**src/rtl/spi_slave_burst_ctrl.sv**
```systemverilog
// Burst sequencer for the SPI slave: times the dummy phase of a read, then issues
// one bus word request per SPI word, wrapping inside a window of wrap_length words.
module spi_slave_burst_ctrl #(
  parameter int ADDR_WIDTH = 32,
  parameter int WORD_BYTES = 4
) (
  input  logic                  sclk,
  input  logic                  rst,
  input  logic                  start,
  input  logic [ADDR_WIDTH-1:0] start_addr,
  input  logic                  is_read,
  input  logic [7:0]            dummy_cycles,
  input  logic [15:0]           wrap_length,
  input  logic                  word_done,
  input  logic                  cs_end,
  output logic                  req_valid,
  output logic                  req_we,
  output logic [ADDR_WIDTH-1:0] req_addr,
  output logic                  busy,
  output logic                  dummy_active,
  output logic                  data_phase,
  output logic [15:0]           word_cnt
);

  localparam logic [ADDR_WIDTH-1:0] ALIGN_MASK = ~(ADDR_WIDTH'(WORD_BYTES - 1));
  localparam logic [ADDR_WIDTH-1:0] ADDR_STEP  = ADDR_WIDTH'(WORD_BYTES);

  typedef enum logic [1:0] {S_IDLE, S_DUMMY, S_DATA} state_t;

  state_t                state, state_n;
  logic [ADDR_WIDTH-1:0] base, base_n;
  logic [ADDR_WIDTH-1:0] cur, cur_n;
  logic [15:0]           wcnt, wcnt_n;
  logic [15:0]           wlen, wlen_n;
  logic [7:0]            dcnt, dcnt_n;
  logic                  rd, rd_n;
  logic                  req_valid_n, req_we_n;
  logic [ADDR_WIDTH-1:0] req_addr_n;

  logic [ADDR_WIDTH-1:0] cur_adv;
  logic [15:0]           wcnt_adv;

  function automatic logic [ADDR_WIDTH-1:0] align_addr(input logic [ADDR_WIDTH-1:0] a);
    return a & ALIGN_MASK;
  endfunction

  function automatic logic wrap_hit(input logic [15:0] cnt, input logic [15:0] len);
    return (len != 16'd0) && ((cnt + 16'd1) == len);
  endfunction

  // Next word position inside the burst window
  always_comb begin
    if (wrap_hit(wcnt, wlen)) begin
      cur_adv  = base;
      wcnt_adv = 16'd0;
    end else begin
      cur_adv  = cur + ADDR_STEP;
      wcnt_adv = wcnt + 16'd1;
    end
  end

  always_comb begin
    state_n     = state;
    base_n      = base;
    cur_n       = cur;
    wcnt_n      = wcnt;
    wlen_n      = wlen;
    dcnt_n      = dcnt;
    rd_n        = rd;
    req_valid_n = 1'b0;
    req_we_n    = req_we;
    req_addr_n  = req_addr;

    if (cs_end) begin
      state_n = S_IDLE;
    end else begin
      unique case (state)
        S_IDLE: begin
          if (start) begin
            base_n = align_addr(start_addr);
            cur_n  = align_addr(start_addr);
            wcnt_n = 16'd0;
            wlen_n = wrap_length;
            dcnt_n = dummy_cycles - 8'd1;
            rd_n   = is_read;
            if (is_read) begin
              // Read prefetch of the first word overlaps the dummy phase
              req_valid_n = 1'b1;
              req_we_n    = 1'b0;
              req_addr_n  = align_addr(start_addr);
              state_n     = (dummy_cycles != 8'd0) ? S_DUMMY : S_DATA;
            end else begin
              state_n = S_DATA;
            end
          end
        end
        S_DUMMY: begin
          dcnt_n = dcnt - 8'd1;
          if (dcnt == 8'd0) state_n = S_DATA;
        end
        S_DATA: begin
          if (word_done) begin
            cur_n       = cur_adv;
            wcnt_n      = wcnt_adv;
            req_valid_n = 1'b1;
            req_we_n    = ~rd;
            // Writes store the word just received; reads fetch one word ahead
            req_addr_n  = rd ? cur_adv : cur;
          end
        end
        default: state_n = S_IDLE;
      endcase
    end
  end

  always_ff @(posedge sclk) begin
    if (rst) begin
      state     <= S_IDLE;
      base      <= '0;
      cur       <= '0;
      wcnt      <= 16'd0;
      wlen      <= 16'd0;
      dcnt      <= 8'd0;
      rd        <= 1'b0;
      req_valid <= 1'b0;
      req_we    <= 1'b0;
      req_addr  <= '0;
    end else begin
      state     <= state_n;
      base      <= base_n;
      cur       <= cur_n;
      wcnt      <= wcnt_n;
      wlen      <= wlen_n;
      dcnt      <= dcnt_n;
      rd        <= rd_n;
      req_valid <= req_valid_n;
      req_we    <= req_we_n;
      req_addr  <= req_addr_n;
    end
  end

  assign busy         = (state != S_IDLE);
  assign dummy_active = (state == S_DUMMY);
  assign data_phase   = (state == S_DATA);
  assign word_cnt     = wcnt;

endmodule

```
**config.mk**
```make
export PLATFORM = ihp-sg13g2
export DESIGN_NAME = spi_slave_burst_ctrl
export DESIGN_NICKNAME = d
export VERILOG_FILES = /design/src/rtl/spi_slave_burst_ctrl.sv
export SDC_FILE = /design/constraint.sdc
export NUM_CORES = 1
export LEC_CHECK = 0
export BUFFER_PORTS_ARGS = -buffer_cell sg13g2_buf_2
export CORE_UTILIZATION = 50
export CTS_CLUSTER_DIAMETER = 60
export DETAILED_ROUTE_END_ITERATION = 10
export PLACE_DENSITY = 0.68
export SYNTH_ARGS = -nofsm -noshare
export SYNTH_HDL_FRONTEND = slang
export SYNTH_SLANG_ARGS = --single-unit
```
**constraint.sdc**
```tcl
create_clock -name sclk -period 2.52 [get_ports sclk]
set_input_delay 0.378 -clock sclk [delete_from_list [all_inputs] [get_ports sclk]]
set_output_delay 0.378 -clock sclk [all_outputs]
set_load 0.05 [all_outputs]
```
==> results.py <==
metrics = {
    "timing": {
        "finalHoldViolCount": 0,
        "final-setup-viol-count": 0,
        "timing.hold.ws_ns": 0.170,
        "period_needed_ns": 2.28,
        "worst_clock_skew_ns": 0.0165,
        "drv_slew": 0,
        "min_period_over_period_pct": 90.5,
        "worst_pin_slew_ns": 0.569,
        "fmax_mhz": 438,
        "slew_headroom_pct": 77.3,
        "fanout_violations": 1,
        "rsz0062_at_grt": "false",
        "fin_tns_setup_ns": 0,
    },
    "logic_synthesis": {
        "synthCells": 1215,
        "ys_seq_elements": 139,
        "ys_seq_area_share_pct": 39.5,
        "synth_flop_cell": "dfrbpq_1",
        "syn_area_per_cell_um2": 14.2,
        "yosysWarnings": 1,
        "synth_cell_types": 37,
        "syn_area_mm2": 0.0172,
    },
    "cts": {
        "root_buffer": "buf_8",
        "clkTransAtPathRegs_ns": 0.03,
        "cts_sinks": 139,
        "cts_max_path_buffers": 3,
        "tritoncts": "done",
        "clkLatencyLatePin_ns": 0.38,
        "cts_buffers": 49,
        "htreeDepth": 5,
        "cts_hold_buf": 0,
    },
    "power": {
        "clkPwrFrac_pct": 41.7,
        "vdd_drop_max_v": 0.00798,
        "power.leakage_nw": 895,
        "p_int_w": 0.00523,
        "seq_power_share_pct": 49.0,
        "swShare_pct": 19.7,
        "comb_power_share_pct": 9.4,
        "power_density_mw_per_mm2": 314,
        "p_switching_w": 0.00128,
    },
    "route": {
        "viasPerCell": 6.06,
        "vias": 9407,
        "drc_errors": 0,
        "metal2_length_mm": 20.3,
        "firstDrtPassIters": 5,
        "route.metal4.wl_mm": 1.42,
        "final_antenna_net_count": 0,
        "wl_metal3_mm": 18.1,
        "dr.first_iter.drc_count": 603,
        "wl_per_cell_um": 25.7,
        "routed_wl_mm": 39.9,
    },
    "grt": {
        "grt_pass1_vias": 9446,
        "grt_max_degree": 17,
        "grtUsageTotal_pct": 10.8,
        "antenna_found_initial": 0,
        "grt_pass1_wl_mm": 61.8,
        "grt-ovfl-total": 0,
    },
    "floorplanning": {
        "coreArea_mm2": 0.0336,
        "initial_core_util_pct": 51.3,
        "nWellTaps": 0,
        "die_width_um": 221,
        "rows": 48,
        "num_io_pins": 115,
        "die-area_mm2": 0.0487,
        "fp.dieH_um": 221,
    },
    "final_layout": {
        "design_area_mm2": 0.0207,
        "n_antenna_cell": 0,
        "drive_gt1_share_pct": 12.2,
        "final_common_cell": "a21oi_1",
        "nNetsFinal": 1605,
        "finalNonFillerCells": 1552,
        "nFillCells": 1882,
        "synthToLayoutAreaGrowth_pct": 20.4,
        "layout_common_cells": "a21oi_1, nand2_1, buf_1",
    },
    "worst_setup_path": {
        "rrSetupSlack_ns": 0.24,
        "critical_path.cell_chain": "and4_2 -> nand2_2 -> a221oi_1 -> nor2_1 -> or4_1 -> nor2_1 -> buf_1 -> buf_1 -> a221oi_1 -> a21oi_1",
        "r2r-end": "req_addr[7]",
        "cp_slowest_stage_delay_ns": 0.36,
        "start_kind": "register",
        "crit_end": "req_addr[7]",
        "worstPathRequired_ns": 2.77,
        "worstPathArrival_ns": 2.53,
        "path_class": "register to register",
        "crit_start": "word_cnt[3]",
        "critPathSlowestCell": "or4_1",
        "reg2reg_from": "word_cnt[3]",
        "cp-end-kind": "register",
        "crit_fanout": 8,
        "ff2ff_path_depth": 10,
    },
    "place": {
        "placed_cells": 1491,
        "dp_hpwl_mm": 31.2,
        "gp_congestion": 0.499,
        "placed_cell_area_mm2": 0.0192,
        "port_buffers": 112,
    },
    "run_status": {
        "outcome": "complete, but fails checks",
        "failed_checks": "max-fanout violations",
    },
    "hold_path": {
        "hp-class": "primary input to register",
    },
    "job": {
        "drv_cap": 0,
    },
}
power by group through the flow:
stage	logic, W	registers, W	clock network [W]
floorplan	0.000400	0.00322	0
global placement	0.000596	0.00321	0
detailed placement	0.000601	0.00321	0
CTS	0.000604	0.00319	0.00274
global route	0.000675	0.00320	0.00285
finish	0.000611	0.00319	0.00271
critical path, delay by kind of cell, from the launching register on:
kind | cells | cell delay, ns
AOI/OAI and AO/OA | 3 | 0.40
buffers and inverters | 2 | 0.42
DFF | 1 | 0.27
and+or+nand+nor | 5 | 1.05
per-stage QoR:
stage	worst slack, ns	util [%]	total power, W
floorplan	0.552	-	0.00362
global placement	0.224	57.0	0.00380
detailed placement	0.210	57.0	0.00381
CTS	0.193	61.7	0.00653
global route	0.0268	61.7	0.00672
finish	0.238	61.7	0.00651
how the worst min path moves through the flow:
stage,from,end,slack (ns),cells past startpoint
floorplan,cur[0],cur[0],0.25,2
global placement,cur[1],cur[1],0.27,2
detailed placement,cur[0],cur[0],0.27,2
CTS,wrap_length[5],wlen[5],0.12,3
global route,wrap_length[0],wlen[0],0.12,3
finish,wrap_length[5],wlen[5],0.17,3
timing repair:
| item | 4_1_cts | 5_1_grt |
|---|---|---|
| setup buffers | 0 | 1 |
| resized for setup | 0 | 1 |
| setup endpoints to repair | 0 | 11 |
cell families after synthesis:
logic type      share of synthesized area, %
buf+inv                                 8.95
compound gates                          20.7
mux                                     1.27
simple gates                            25.8
flops                                   39.5
xor+xnor                                3.71
other cells                           0.0421
synth_stat cells (3+ instances only):
| cell type | instances | area share [%] |
|---|---|---|
| dfrbpq_1 | 139 | 40 |
| or4_1 | 4 | 0.34 |
| nor3_2 | 3 | 0.28 |
| xnor2_1 | 31 | 2.6 |
| nor4_2 | 4 | 0.51 |
| buf_4 | 14 | 1.2 |
| nand3b_1 | 29 | 2.1 |
| nand3_1 | 48 | 2.5 |
| xor2_1 | 13 | 1.1 |
| a21o_1 | 14 | 1.0 |
| o21ai_1 | 109 | 5.7 |
| nor4_1 | 16 | 1.0 |
| buf_1 | 94 | 4.0 |
| a21oi_1 | 170 | 8.9 |
| nand2_1 | 168 | 7.1 |
| or3_1 | 3 | 0.22 |
| and3_1 | 20 | 1.5 |
| buf_2 | 9 | 0.47 |
| nand2b_1 | 15 | 0.79 |
| nor2_1 | 53 | 2.2 |
| nor3_1 | 49 | 2.6 |
| a221oi_1 | 49 | 4.1 |
| and4_1 | 9 | 0.76 |
| nand4_1 | 13 | 0.82 |
| mux2_1 | 11 | 1.2 |
| and2_1 | 36 | 1.9 |
| nor2b_1 | 15 | 0.79 |
| a22oi_1 | 12 | 0.76 |
| or2_1 | 5 | 0.26 |
| buf_8 | 13 | 1.8 |
| inv_1 | 41 | 1.3 |
state kept, by name (all words and copies together) (netlist names), 2 cells and up:
| signal | cells |
|---|---|
| wlen | 16 |
| req_addr | 32 |
| dcnt | 8 |
| word_cnt | 16 |
| base | 30 |
| cur | 32 |
| state | 2 |
cell type report:
type,count,area [um2],share of cell area (%)
clock buffers,49,1500,7.25
clock inverters,11,59.9,0.289
inverters,41,223,1.08
multi-input cells,903,8880,42.8
flip-flops and latches,139,6810,32.8
tie cells,139,1010,4.86
repair buffers,270,2260,10.9
per-layer routing:
metal	vias up	part of all wire (%)	global-route usage, %
Metal2	4265	51	26.3
Metal5	-	0.080	0
Metal4	6	3.6	0.0180
Metal1	4875	-	-
Metal3	261	45	17.7
No activity file was read; power rests on OpenSTA's default activity.
